<file path="config.mk">
export PLATFORM = ihp-sg13g2
export DESIGN_NAME = vga_sprite_engine
export DESIGN_NICKNAME = d
export VERILOG_FILES = /design/src/rtl/vga_pkg.sv /design/src/rtl/vga_sprite_addr_gen.sv /design/src/rtl/vga_sprite_engine.sv
export SDC_FILE = /design/constraint.sdc
export NUM_CORES = 1
export LEC_CHECK = 0
export ABC_AREA = 1
export BUFFER_PORTS_ARGS = -buffer_cell sg13g2_buf_2
export CAP_MARGIN = 0
export CORE_MARGIN = 24
export CORE_UTILIZATION = 52
export CTS_CLUSTER_SIZE = 4
export DETAILED_ROUTE_END_ITERATION = 16
export PLACE_DENSITY = 0.75
export SETUP_SLACK_MARGIN = 0.05
export SLEW_MARGIN = 20
export SYNTH_ARGS = -nofsm -noshare
export SYNTH_HDL_FRONTEND = slang
export SYNTH_HIERARCHICAL = 1
export SYNTH_SLANG_ARGS = --single-unit
</file>
<file path="constraint.sdc">
create_clock -name clk -period 3.17 [get_ports clk]
set_input_delay 0.4755 -clock clk [delete_from_list [all_inputs] [get_ports clk]]
set_output_delay 0.4755 -clock clk [all_outputs]
set_load 0.02 [all_outputs]
</file>
<file path="src/rtl/vga_pkg.sv">
// Shared VGA display-path types and screen geometry.
package vga_pkg;
  localparam int VGA_WIDTH  = 640;
  localparam int VGA_HEIGHT = 480;

  typedef logic [7:0]  pix_t;    // {R[2:0],G[2:0],B[1:0]}
  typedef logic [10:0] coord_t;
endpackage

</file>
<file path="src/rtl/vga_sprite_addr_gen.sv">
// Sprite window, frame-latched position/enable and divide-free scaled ROM addressing.
// One registered stage: rom_addr and vis follow hc/vc by 1 clk; no backpressure.
module vga_sprite_addr_gen
  import vga_pkg::*;
#(
  parameter int IMG_W  = 175,
  parameter int IMG_H  = 175,
  parameter int ADDR_W = 15,
  parameter int SCALE  = 1
) (
  input  logic              clk,
  input  logic              rst_n,
  input  coord_t            hc,
  input  coord_t            vc,
  input  logic              blank,
  input  logic              frame_start,
  input  logic              enable,
  input  coord_t            pos_x,
  input  coord_t            pos_y,
  output logic [ADDR_W-1:0] rom_addr,
  output logic              vis
);
  localparam logic [11:0]       SPAN_X   = 12'(IMG_W * SCALE);
  localparam logic [11:0]       SPAN_Y   = 12'(IMG_H * SCALE);
  localparam logic [3:0]        SUB_LAST = 4'(SCALE - 1);
  localparam logic [ADDR_W-1:0] ROW_STEP = ADDR_W'(IMG_W);

  coord_t            r_sx, r_sy;
  logic              r_en;
  logic [3:0]        r_col_sub, r_row_sub;
  logic [ADDR_W-1:0] r_col_addr, r_row_base, r_rom_addr;
  logic              r_vis;

  logic [11:0]       w_x_end, w_y_end;
  logic              w_hhit, w_vhit, w_in_win, w_on_screen;
  logic              w_line_start, w_line_end;
  logic [3:0]        w_sub;
  logic [ADDR_W-1:0] w_addr;

  assign w_x_end      = {1'b0, r_sx} + SPAN_X;
  assign w_y_end      = {1'b0, r_sy} + SPAN_Y;
  assign w_hhit       = (hc >= r_sx) && ({1'b0, hc} < w_x_end);
  assign w_vhit       = (vc >= r_sy) && ({1'b0, vc} < w_y_end);
  assign w_in_win     = w_hhit && w_vhit;
  assign w_on_screen  = (hc < coord_t'(VGA_WIDTH)) && (vc < coord_t'(VGA_HEIGHT));
  assign w_line_start = w_in_win && (hc == r_sx);
  assign w_line_end   = w_in_win && ({1'b0, hc} == w_x_end - 12'd1);

  // First pixel of a line restarts from the row base without waiting a cycle.
  assign w_sub  = w_line_start ? 4'd0 : r_col_sub;
  assign w_addr = w_line_start ? r_row_base : r_col_addr;

  always_ff @(posedge clk or negedge rst_n) begin
    if (!rst_n) begin
      r_sx       <= '0;
      r_sy       <= '0;
      r_en       <= 1'b0;
      r_col_sub  <= '0;
      r_row_sub  <= '0;
      r_col_addr <= '0;
      r_row_base <= '0;
      r_rom_addr <= '0;
      r_vis      <= 1'b0;
    end else begin
      if (frame_start) begin
        r_sx <= pos_x;
        r_sy <= pos_y;
        r_en <= enable;
      end
      if (w_in_win) begin
        r_rom_addr <= w_addr;
        if (w_sub == SUB_LAST) begin
          r_col_sub  <= 4'd0;
          r_col_addr <= w_addr + 1'b1;
        end else begin
          r_col_sub  <= w_sub + 4'd1;
          r_col_addr <= w_addr;
        end
      end
      if (frame_start) begin
        r_row_sub  <= 4'd0;
        r_row_base <= '0;
      end else if (w_line_end) begin
        if (r_row_sub == SUB_LAST) begin
          r_row_sub  <= 4'd0;
          r_row_base <= r_row_base + ROW_STEP;
        end else begin
          r_row_sub <= r_row_sub + 4'd1;
        end
      end
      r_vis <= w_in_win && !blank && r_en && w_on_screen;
    end
  end

  assign rom_addr = r_rom_addr;
  assign vis      = r_vis;
endmodule

</file>
<file path="src/rtl/vga_sprite_engine.sv">
// Sprite blitter: address gen, ROM-latency alignment, colour key, registered RGB out.
// Latency ROM_LAT+1 clk from the edge sampling hc to RGB; streaming, no backpressure.
module vga_sprite_engine
  import vga_pkg::*;
#(
  parameter int   IMG_W   = 175,
  parameter int   IMG_H   = 175,
  parameter int   ADDR_W  = 15,
  parameter int   SCALE   = 1,
  parameter int   ROM_LAT = 1,
  parameter bit   KEY_EN  = 1'b1,
  parameter pix_t KEY     = 8'hE3
) (
  input  logic              clk,
  input  logic              rst_n,
  input  coord_t            hc,
  input  coord_t            vc,
  input  logic              blank,
  input  logic              frame_start,
  input  logic              enable,
  input  coord_t            pos_x,
  input  coord_t            pos_y,
  output logic [ADDR_W-1:0] rom_addr,
  input  pix_t              rom_data,
  output logic [2:0]        R,
  output logic [2:0]        G,
  output logic [1:0]        B,
  output logic              inside_image
);
  logic               w_vis0, w_vis, w_keyed;
  logic [ROM_LAT-1:0] r_vis_sr;
  pix_t               r_pix;
  logic               r_inside;

  vga_sprite_addr_gen #(
    .IMG_W (IMG_W),
    .IMG_H (IMG_H),
    .ADDR_W(ADDR_W),
    .SCALE (SCALE)
  ) u_addr_gen (
    .clk        (clk),
    .rst_n      (rst_n),
    .hc         (hc),
    .vc         (vc),
    .blank      (blank),
    .frame_start(frame_start),
    .enable     (enable),
    .pos_x      (pos_x),
    .pos_y      (pos_y),
    .rom_addr   (rom_addr),
    .vis        (w_vis0)
  );

  // Visibility travels alongside the ROM read so it lines up with rom_data.
  assign w_vis   = r_vis_sr[ROM_LAT-1];
  assign w_keyed = KEY_EN && (rom_data == KEY);

  always_ff @(posedge clk or negedge rst_n) begin
    if (!rst_n) begin
      r_vis_sr <= '0;
      r_pix    <= '0;
      r_inside <= 1'b0;
    end else begin
      r_vis_sr[0] <= w_vis0;
      for (int i = 1; i < ROM_LAT; i++) r_vis_sr[i] <= r_vis_sr[i-1];
      if (w_vis && !w_keyed) begin
        r_pix    <= rom_data;
        r_inside <= 1'b1;
      end else begin
        r_pix    <= '0;
        r_inside <= 1'b0;
      end
    end
  end

  assign {R, G, B}    = r_pix;
  assign inside_image = r_inside;
endmodule

</file>
### Word-level counts from Yosys, hierarchy flattened

Cells that the tools add are included.

| word-level totals | value |
|---|---|
| bits in registers | 87 |
| input bits | 57 |
| output and inout port bits | 24 |
| word-level logic and storage cells | 57 |

| operators by class | value |
|---|---|
| equality and inequality tests | 3 |
| mux-type cells | 12 |
| reduce and logical (&&, ||, !) cells | 17 |
| add/subtract/negate cells | 7 |
| order comparisons | 6 |

Operator list:

| cell | count |
|---|---|
| 15-bit two-way mux | 5 |
| 11-bit by 8-bit adder with 12-bit output, second input constant | 2 |
| 11-bit by 12-bit < comparator with 1-bit output | 2 |
| 11-bit greater-or-equal comparator | 2 |
| 4-bit two-way mux | 5 |
| 15-bit by 1-bit adder with 15-bit output, second input constant | 1 |
| 15-bit by 8-bit adder with 15-bit output, second input constant | 1 |
| 11-bit by 12-bit equality test with 1-bit output | 1 |
| 12-bit by 1-bit subtractor with 12-bit output, second input constant | 1 |
| 11-bit equality test | 1 |
| 11-bit by 10-bit < comparator with 1-bit output, second input constant | 1 |
| 11-bit by 9-bit < comparator with 1-bit output, second input constant | 1 |
| 1-bit logical AND | 10 |
| 4-bit by 1-bit adder with 4-bit output, second input constant | 2 |
| 8-bit equality test, second input constant | 1 |
| 4-bit logical NOT | 2 |
| 8-bit two-way mux | 1 |
| 2-bit nonzero test | 2 |
| 1-bit logical NOT | 2 |
| 2-bit AND reduction | 1 |
| 1-bit two-way mux | 1 |

### Logic depth before layout (Yosys ltp)

Gate-level depths: netlist (run 1).

| depth | value |
|---|---|
| depth in word-level cells | 8 |
| mapped depth | 29 |
| mapped depth without buffers | 28 |

### Hierarchy

The synthesis (run 1) kept the hierarchy.

By module, submodules not included:

| module | sequential area each (sq um) | cells each | times used | area each (sq um) |
|---|---|---|---|---|
| vga_sprite_addr_gen | 3772.1 | 657 | 1 | 8670.6 |
| vga_sprite_engine | 489.9 | 33 | 1 | 662.3 |

### Worst setup path before layout (run 1)

Ideal clock, no wire load.

| timing | value |
|---|---|
| path kind | in2reg |
| start point | input hc[8] |
| end point | register u_addr_gen.r_col_addr[14] |
| stages on the path | 21 |
| library setup time | 125 ps |
| slack | 362 ps |
| data required time | 3045 ps |
| arrival | 2683 ps |
| cells stage by stage | buf_1 -> inv_1 -> nand2_1 -> nand3_1 -> a21o_1 -> a21oi_1 -> o21ai_1 -> nand2_1 -> nand2_1 -> a21oi_2 -> nand3_1 -> buf_4 -> buf_8 -> o21ai_1 -> nand4_1 -> nor3_2 -> nand4_1 -> nor3_2 -> nand3_1 -> nand2_1 -> nand3_1 |

| on the way | value |
|---|---|
| longest elaborated chain between the ends | 7 |
| elaborated cells between the ends (all ways) | 11 |

Ends and longest elaborated chain:

| element | line | text |
|---|---|---|
| start: declaration | vga_sprite_engine.sv:16 | `input coord_t hc,` |
| 11-bit by 12-bit < comparator with 1-bit output or 11-bit greater-or-equal comparator (tied branches) | vga_sprite_addr_gen.sv:42 | `assign w_hhit = (hc >= r_sx) && ({1'b0, hc} < w_x_end);` |
| 1-bit logical AND | vga_sprite_addr_gen.sv:42 |  |
| 1-bit logical AND | vga_sprite_addr_gen.sv:44 | `assign w_in_win = w_hhit && w_vhit;` |
| 1-bit logical AND | vga_sprite_addr_gen.sv:46 | `assign w_line_start = w_in_win && (hc == r_sx);` |
| 15-bit two-way mux or 4-bit two-way mux (tied branches) | vga_sprite_addr_gen.sv:51, vga_sprite_addr_gen.sv:50 |  |
| 15-bit by 1-bit adder with 15-bit output or 4-bit logical NOT (tied branches) | vga_sprite_addr_gen.sv:74, vga_sprite_addr_gen.sv:72 |  |
| 15-bit two-way mux | vga_sprite_addr_gen.sv:72 | `if (w_sub == SUB_LAST) begin` |
| end signal: assignment | vga_sprite_addr_gen.sv:74 | `r_col_addr <= w_addr + 1'b1;` |
| end signal: assignment | vga_sprite_addr_gen.sv:77 | `r_col_addr <= w_addr;` |
| end: declaration | vga_sprite_addr_gen.sv:31 | `logic [ADDR_W-1:0] r_col_addr, r_row_base, r_rom_addr;` |

Parallel ways exist; a longest one is shown, timed or not.
A chain may end at the register's enable or synchronous reset.

### Final worst setup path (run 1)

| timing | value |
|---|---|
| start point | register u_addr_gen.r_sx[1] |
| end point | register u_addr_gen.r_col_addr[13] |

| on the way | value |
|---|---|
| longest elaborated chain between the ends | 8 |
| elaborated cells between the ends (all ways) | 12 |

Ends and longest elaborated chain:

| element | line | text |
|---|---|---|
| start: declaration | vga_sprite_addr_gen.sv:28 | `coord_t r_sx, r_sy;` |
| start signal: assignment | vga_sprite_addr_gen.sv:66 | `r_sx <= pos_x;` |
| 11-bit by 8-bit adder with 12-bit output | vga_sprite_addr_gen.sv:40 | `assign w_x_end = {1'b0, r_sx} + SPAN_X;` |
| 11-bit by 12-bit < comparator with 1-bit output | vga_sprite_addr_gen.sv:42 |  |
| 1-bit logical AND | vga_sprite_addr_gen.sv:42 |  |
| 1-bit logical AND | vga_sprite_addr_gen.sv:44 |  |
| 1-bit logical AND | vga_sprite_addr_gen.sv:46 |  |
| 15-bit two-way mux or 4-bit two-way mux (tied branches) | vga_sprite_addr_gen.sv:51, vga_sprite_addr_gen.sv:50 |  |
| 15-bit by 1-bit adder with 15-bit output or 4-bit logical NOT (tied branches) | vga_sprite_addr_gen.sv:74, vga_sprite_addr_gen.sv:72 |  |
| 15-bit two-way mux | vga_sprite_addr_gen.sv:72 |  |

Parallel ways exist; a longest one is shown, timed or not.

==> flow_metrics.env, run 1 <==
export IMPL_p_per_area_nw_per_um2=296
export IMPL_cp_slowest_cell="dfrbpq_2"
export IMPL_totalWireLength_um=18200
export IMPL_worstMarginPinSlew_ns=0.352
export IMPL_initial_core_util=0.542
export IMPL_ys_types=30
export IMPL_wire_per_inst_um=21.6
export IMPL_cp_slowest_stage_delay_ns=0.21
export IMPL_gp_congestion=0.525
export IMPL_ctsRootBufferMaster="buf_4"
export IMPL_maxSlewViolCount=0
export IMPL_netlist_instances=690
export IMPL_drc=0
export IMPL_power_frac_seq=0.574
export IMPL_clkPwrFrac=0.213
export IMPL_clock_sinks=87
export IMPL_placed_area_um2=10200
export IMPL_p_comb_frac=0.213
export IMPL_total_power_mw=3.21
export IMPL_antenna_found_initial=0
export IMPL_portBuffers=80
export IMPL_r2r_cells=26
export IMPL_start_kind="flip-flop"
export IMPL_h_tree_depth=4
export IMPL_grt_pass1_vias=4914
export IMPL_insertedDiodeCount=0
export IMPL_fill_cells=939
export IMPL_grt_pass1_wl_um=29500
export IMPL_power_leakage_nw=449
export IMPL_fmax_mhz=347
export IMPL_hpwl_um=14400
export IMPL_holdPathStages=0
export IMPL_synth_top_area_cell="dfrbpq_1"
export IMPL_crit_required_ns=3.38
export IMPL_vdd_drop_max_v=0.00375
export IMPL_outcome="finished with violations"
export IMPL_tns_ns=0
export IMPL_drt_iter0_markers=321
export IMPL_hp_class="flip-flop to flip-flop"
export IMPL_avgSynthCellArea_um2=13.5
export IMPL_num_tap_cells=0
export IMPL_p_int_mw=2.42
export IMPL_violations="fanout limit"
export IMPL_setup_viol=0
export IMPL_numCtsBuffers=17
export IMPL_ys_ff_latch=87
export IMPL_drive_above_1_share=0.152
export IMPL_switching_share=0.244
export IMPL_min_period_ns=2.89
export IMPL_end_kind="flip-flop"
export IMPL_yosys_warnings=4
export IMPL_grt_max_degree=17
export IMPL_overflow=0
export IMPL_rsz0062_at_grt="false"
export IMPL_drv_cap=0
export IMPL_cts_tree="done"
export IMPL_first_pass_iters=4
export IMPL_stdcell_area_um2=10800
export IMPL_clock_path_buffers=2
export IMPL_insertion_delay_ns=0.33
export IMPL_antenna_left=0
export IMPL_drv_fanout=1
export IMPL_area_growth_syn_to_layout_pct=16.0
export IMPL_dieArea_um2=33100
export IMPL_synth_area_leaders="dfrbpq_1 (46%), nand2_1 (10%), a21oi_1 (6.2%)"
export IMPL_hold_viol_final=0
export IMPL_synth_area_um2=9330
export IMPL_synth_top_area_share=0.457
export IMPL_fp_dieW_um=182
export IMPL_io_pins=81
export IMPL_power_switching_uw=783
export IMPL_grtUsageTotal=0.0748
export IMPL_cts_hold_fix_buffers=0
export IMPL_slew_limit_headroom=0.860
export IMPL_rows=34
export IMPL_clock_skew_ns=0.00659
export IMPL_die_h_um=182
export IMPL_viasPerCell=5.94
export IMPL_period_share=0.910
export IMPL_synth_net_count=747
export IMPL_nets=891
export IMPL_clk_pin_slew_ns=0.04
export IMPL_crit_top_cell="nand2_2"
export IMPL_coreArea_um2=17200
export IMPL_num_vias=4993
export IMPL_hold_ws_ns=0.208
export IMPL_critical_path_max_fanout=6
export IMPL_path_class="flip-flop to flip-flop"
export IMPL_critical_path_arrival_ns=3.10
export IMPL_yosysSeqAreaShare=0.457
==> cell usage in the layout, fill, tap and decap left out, types with 13 or more instances in the layout <==
cell type	synthesis	layout
nor2_1	78	78
a21oi_1	64	63
nand3_1	24	24
inv_1	83	91
nand4_1	17	17
dfrbpq_1	87	86
nand2_2	11	13
buf_2	0	81
o21ai_1	56	56
nand2_1	129	127
nor2b_1	15	15
nor3_1	18	18
xnor2_1	22	22
buf_1	20	65
buf_8	1	16
nand2b_1	18	18
==> worst paths after layout <==
kind / to / slack (ns) / startpoint
worst max register to register: u_addr_gen/r_col_addr[13] / 0.28 / u_addr_gen/r_sx[1]
worst min register to register: r_vis_sr / 0.21 / u_addr_gen/vis
worst max-delay path: u_addr_gen/r_col_addr[13] / 0.28 / u_addr_gen/r_sx[1]
max in group asynchronous: u_addr_gen/r_sy[8] / 1.99 / rst_n
min in group asynchronous: u_addr_gen/r_sy[1] / 0.34 / rst_n
worst min-delay path: r_vis_sr / 0.21 / u_addr_gen/vis
==> layout make-up <==
class	instances	area, um2	share of cell area
sequential	87	4260	0.394
timing repair buffer	148	1240	0.114
multi-input combinational	493	4410	0.407
inverter	87	483	0.0446
clock inverter	9	49.0	0.00452
clock buffer	17	392	0.0362
==> worst max-delay path: cells and delay by family (launching register included) <==
kind	cells	cell delay, ns
and+or+nand+nor	20	2.09
AOI/OAI and AO/OA	4	0.28
DFF	1	0.21
buffers and inverters	2	0.20
==> routing by layer <==
layer   vias up  part of all wire  GRT usage  wire (um)
Metal5        -                 0          0          0
Metal4        0             0.040          0        729
Metal1     2613                 -          -          -
Metal3      142              0.45      0.119       8190
Metal2     2238              0.51      0.188       9230
==> timing repair <==
item                       in CTS  in global routing
setup endpoints to repair       0                  6
gates resized for setup         0                  8
setup buffers                   0                 21
==> stage by stage <==
step	setup slack [ns]	util	instances
CTS	0.183	0.618	820
global route	0.0337	0.629	841
global placement	0.235	0.593	794
detailed placement	0.0786	0.593	794
floorplan	0.362	-	690
finish	0.284	0.629	841
==> sequential cells by signal, summed over array words and instances, names as in the netlist <==
register,cells
inside_image,1
r_pix,8
r_vis_sr,1
u_addr_gen/r_col_addr,15
u_addr_gen/r_col_sub,4
u_addr_gen/r_en,1
u_addr_gen/r_row_base,15
u_addr_gen/r_row_sub,4
u_addr_gen/r_sx,11
u_addr_gen/r_sy,11
u_addr_gen/rom_addr,15
u_addr_gen/vis,1
==> cell usage after synthesis (all sizes together) <==
master  count
a21o        3
a21oi      65
a221oi      4
a22oi      10
and2        3
and3        1
buf        23
dfrbpq     87
inv        87
mux2        1
nand2     140
nand2b     18
nand3      24
nand3b      3
nand4      17
nor2       82
nor2b      15
nor3       21
nor4        6
o21ai      56
or2         1
xnor2      22
xor2        1
==> cells by family after synthesis <==
family                    share of synthesized area
and+or+nand+nor                               0.293
DFF                                           0.457
buffers and inverters                        0.0727
AOI/OAI and AO/OA                             0.140
muxes                                       0.00194
xor gates and xnor gates                     0.0358
==> power by group through the flow <==
stage               clock network, mW  registers, mW  logic, mW
floorplan                           0           1.88      0.406
global placement                    0           1.85      0.641
detailed placement                  0           1.86      0.662
CTS                             0.697           1.84      0.666
global route                    0.742           1.86      0.764
finish                          0.683           1.84      0.682
Power figures use the tool's default switching activity.
==> inputs of run 2 (changes only) <==
--- a/config.mk
+++ b/config.mk
@@ -8,7 +8,6 @@
 export ABC_AREA = 1
 export BUFFER_PORTS_ARGS = -buffer_cell sg13g2_buf_2
 export CAP_MARGIN = 0
-export CORE_MARGIN = 24
 export CORE_UTILIZATION = 52
 export CTS_CLUSTER_SIZE = 4
 export DETAILED_ROUTE_END_ITERATION = 16
@@ -17,5 +16,4 @@
 export SLEW_MARGIN = 20
 export SYNTH_ARGS = -nofsm -noshare
 export SYNTH_HDL_FRONTEND = slang
-export SYNTH_HIERARCHICAL = 1
 export SYNTH_SLANG_ARGS = --single-unit
==> run 2 against run 1 <==
The flow still finishes with violations (fanout limit); flip-flop and latch count did not move; sequential share of layout area rose by 0.29 points; clock power barely moved; maximum frequency rose by 2.8%; via count fell by 3.0%; final cell count fell by 0.71%; clock-buffer cell count did not move; power rose by 0.56%; global-route usage rose by 0.72 points; critical endpoint is now u_addr_gen.r_col_addr[12]; largest power group unchanged.
==> flow_metrics.env, run 2 <==
export IMPL_numCtsBuffers=17
export IMPL_utilization=0.602
export IMPL_io_pins=81
export IMPL_rows=35
export IMPL_cts_tree="done"
export IMPL_fin_cells=835
export IMPL_slew_limit_headroom=0.854
export IMPL_crit_top_cell="nand2_2"
export IMPL_power_frac_seq=0.575
export IMPL_final_common_cell="nand2_1"
export IMPL_p_int_mw=2.43
export IMPL_hold_ws_ns=0.196
export IMPL_grt_max_degree=17
export IMPL_initial_core_util=0.534
export IMPL_insertedDiodeCount=0
export IMPL_synth_xor_area_frac=0.0396
export IMPL_placed_area_um2=10300
export IMPL_synth_simple_area_share=0.299
export IMPL_drive_above_1_share=0.157
export IMPL_clock_skew_ns=0.0128
export IMPL_pre_cts_ws_ns=0.345
export IMPL_muxShareOfSynthArea=0
export IMPL_overflow=0
export IMPL_cts_setup_buffers=0
export IMPL_outcome="finished with violations"
export IMPL_p_per_area_nw_per_um2=300
export IMPL_power_leakage_nw=494
export IMPL_cts_repair_resized=0
export IMPL_synth_comb_area_leader="simple AND/OR/NAND/NOR gates"
export IMPL_fmax_mhz=356
export IMPL_yosys_warnings=1
export IMPL_violations="fanout limit"
export IMPL_drc=0
export IMPL_synth_net_count=769
export IMPL_layout_common_cells="nand2_1 (148), inv_1 (101), dfrbpq_1 (87)"
export IMPL_num_tap_cells=0
export IMPL_total_power_mw=3.23
export IMPL_end_kind="flip-flop"
export IMPL_period_share=0.885
export IMPL_p_comb_frac=0.214
export IMPL_synth_compound_area_frac=0.132
export IMPL_grt_pass1_vias=4762
export IMPL_switching_share=0.246
export IMPL_num_vias=4841
export IMPL_critical_path_arrival_ns=3.03
export IMPL_fp_dieW_um=170
export IMPL_stdcell_area_um2=10700
export IMPL_drv_fanout=1
export IMPL_tns_ns=0
export IMPL_crit_required_ns=3.39
export IMPL_cp_num_buf_inv=4
export IMPL_drt_iter0_markers=257
export IMPL_antenna_found_initial=0
export IMPL_critical_path_max_fanout=8
export IMPL_wire_per_inst_um=20.7
export IMPL_rsz0062_at_grt="false"
export IMPL_synth_area_leaders="dfrbpq_1 (45%), nand2_1 (11%), nor2_1 (6.3%)"
export IMPL_clock_sinks=87
export IMPL_critPathTopFamily="simple AND/OR/NAND/NOR gates"
export IMPL_h_tree_depth=4
export IMPL_grt_pass1_wl_um=28100
export IMPL_ys_types=30
export IMPL_min_period_ns=2.81
export IMPL_hpwl_um=13600
export IMPL_grtUsageTotal=0.0820
export IMPL_synth_top_area_cell="dfrbpq_1"
export IMPL_synth_area_um2=9530
export IMPL_area_growth_syn_to_layout_pct=12.8
export IMPL_worstMarginPinSlew_ns=0.365
export IMPL_yosysMostFrequentCell="nand2_1"
export IMPL_cp_slowest_stage_delay_ns=0.24
export IMPL_nets=885
export IMPL_dieArea_um2=29000
export IMPL_dp_cells=809
export IMPL_drv_cap=0
export IMPL_viasPerCell=5.80
export IMPL_fill_cells=998
export IMPL_ys_flop_type="dfrbpq_1"
export IMPL_synth_top_area_share=0.447
export IMPL_totalWireLength_um=17300
export IMPL_start_kind="flip-flop"
export IMPL_netlist_instances=712
export IMPL_portBuffers=80
export IMPL_path_class="flip-flop to flip-flop"
export IMPL_avgSynthCellArea_um2=13.4
export IMPL_ys_ff_latch=87
export IMPL_cts_hold_fix_buffers=0
export IMPL_vdd_drop_max_v=0.00776
export IMPL_yosysSeqAreaShare=0.447
export IMPL_coreArea_um2=17800
export IMPL_first_pass_iters=4
export IMPL_power_switching_uw=793
export IMPL_setup_viol=0
export IMPL_clkPwrFrac=0.211
export IMPL_clk_pin_slew_ns=0.04
export IMPL_hp_class="flip-flop to flip-flop"
export IMPL_antenna_left=0
export IMPL_die_h_um=170
export IMPL_cp_slowest_cell="dfrbpq_1"
export IMPL_clock_path_buffers=2
export IMPL_hold_viol_final=0
export IMPL_ctsRootBufferMaster="buf_4"
export IMPL_ys_top_cells_by_count="nand2_1 (148), inv_1 (92), dfrbpq_1 (87)"
export IMPL_insertion_delay_ns=0.34
export IMPL_gp_congestion=0.511
export IMPL_maxSlewViolCount=0
export IMPL_fin_ws_ns=0.363
[run 2: kinds of logic after synthesis]
group	after synthesis
compound gates	134
xor+xnor	26
buf+inv	118
flops	87
simple gates	347
[run 2: path summary, 6_finish.rpt]
check,start,slack (ns),to,cells past startpoint
min in group asynchronous,rst_n,0.37,u_addr_gen.r_en,1
worst max-delay path,u_addr_gen.r_sx[1],0.36,u_addr_gen.r_col_addr[12],25
max in group asynchronous,rst_n,2.05,u_addr_gen.r_col_addr[9],4
worst min register to register,u_addr_gen.vis,0.20,r_vis_sr,0
worst max register to register,u_addr_gen.r_sx[1],0.36,u_addr_gen.r_col_addr[12],25
worst min-delay path,u_addr_gen.vis,0.20,r_vis_sr,0
[run 2: power groups by stage]
stage / clock, mW / sequential [mW] / combinational, mW
floorplan: 0 / 1.90 / 0.438
global placement: 0 / 1.87 / 0.675
detailed placement: 0 / 1.87 / 0.691
CTS: 0.704 / 1.86 / 0.693
global route: 0.748 / 1.87 / 0.775
finish: 0.681 / 1.85 / 0.690
[run 2: per-layer routing]
layer,part of all wire,vias up,track usage,wire [um]
Metal2,0.51,2123,0.204,8800
Metal3,0.45,121,0.131,7850
Metal1,-,2597,-,-
Metal4,0.036,0,0.00110,621
Metal5,0,-,0,0
[run 2: area by class of cell]
type	instances	area [um2]	area share
timing repair buffer	120	1030	0.0961
clock inverter	9	49.0	0.00456
clock buffer	17	392	0.0365
sequential	87	4260	0.397
inverter	95	523	0.0486
multi-input combinational	507	4490	0.418
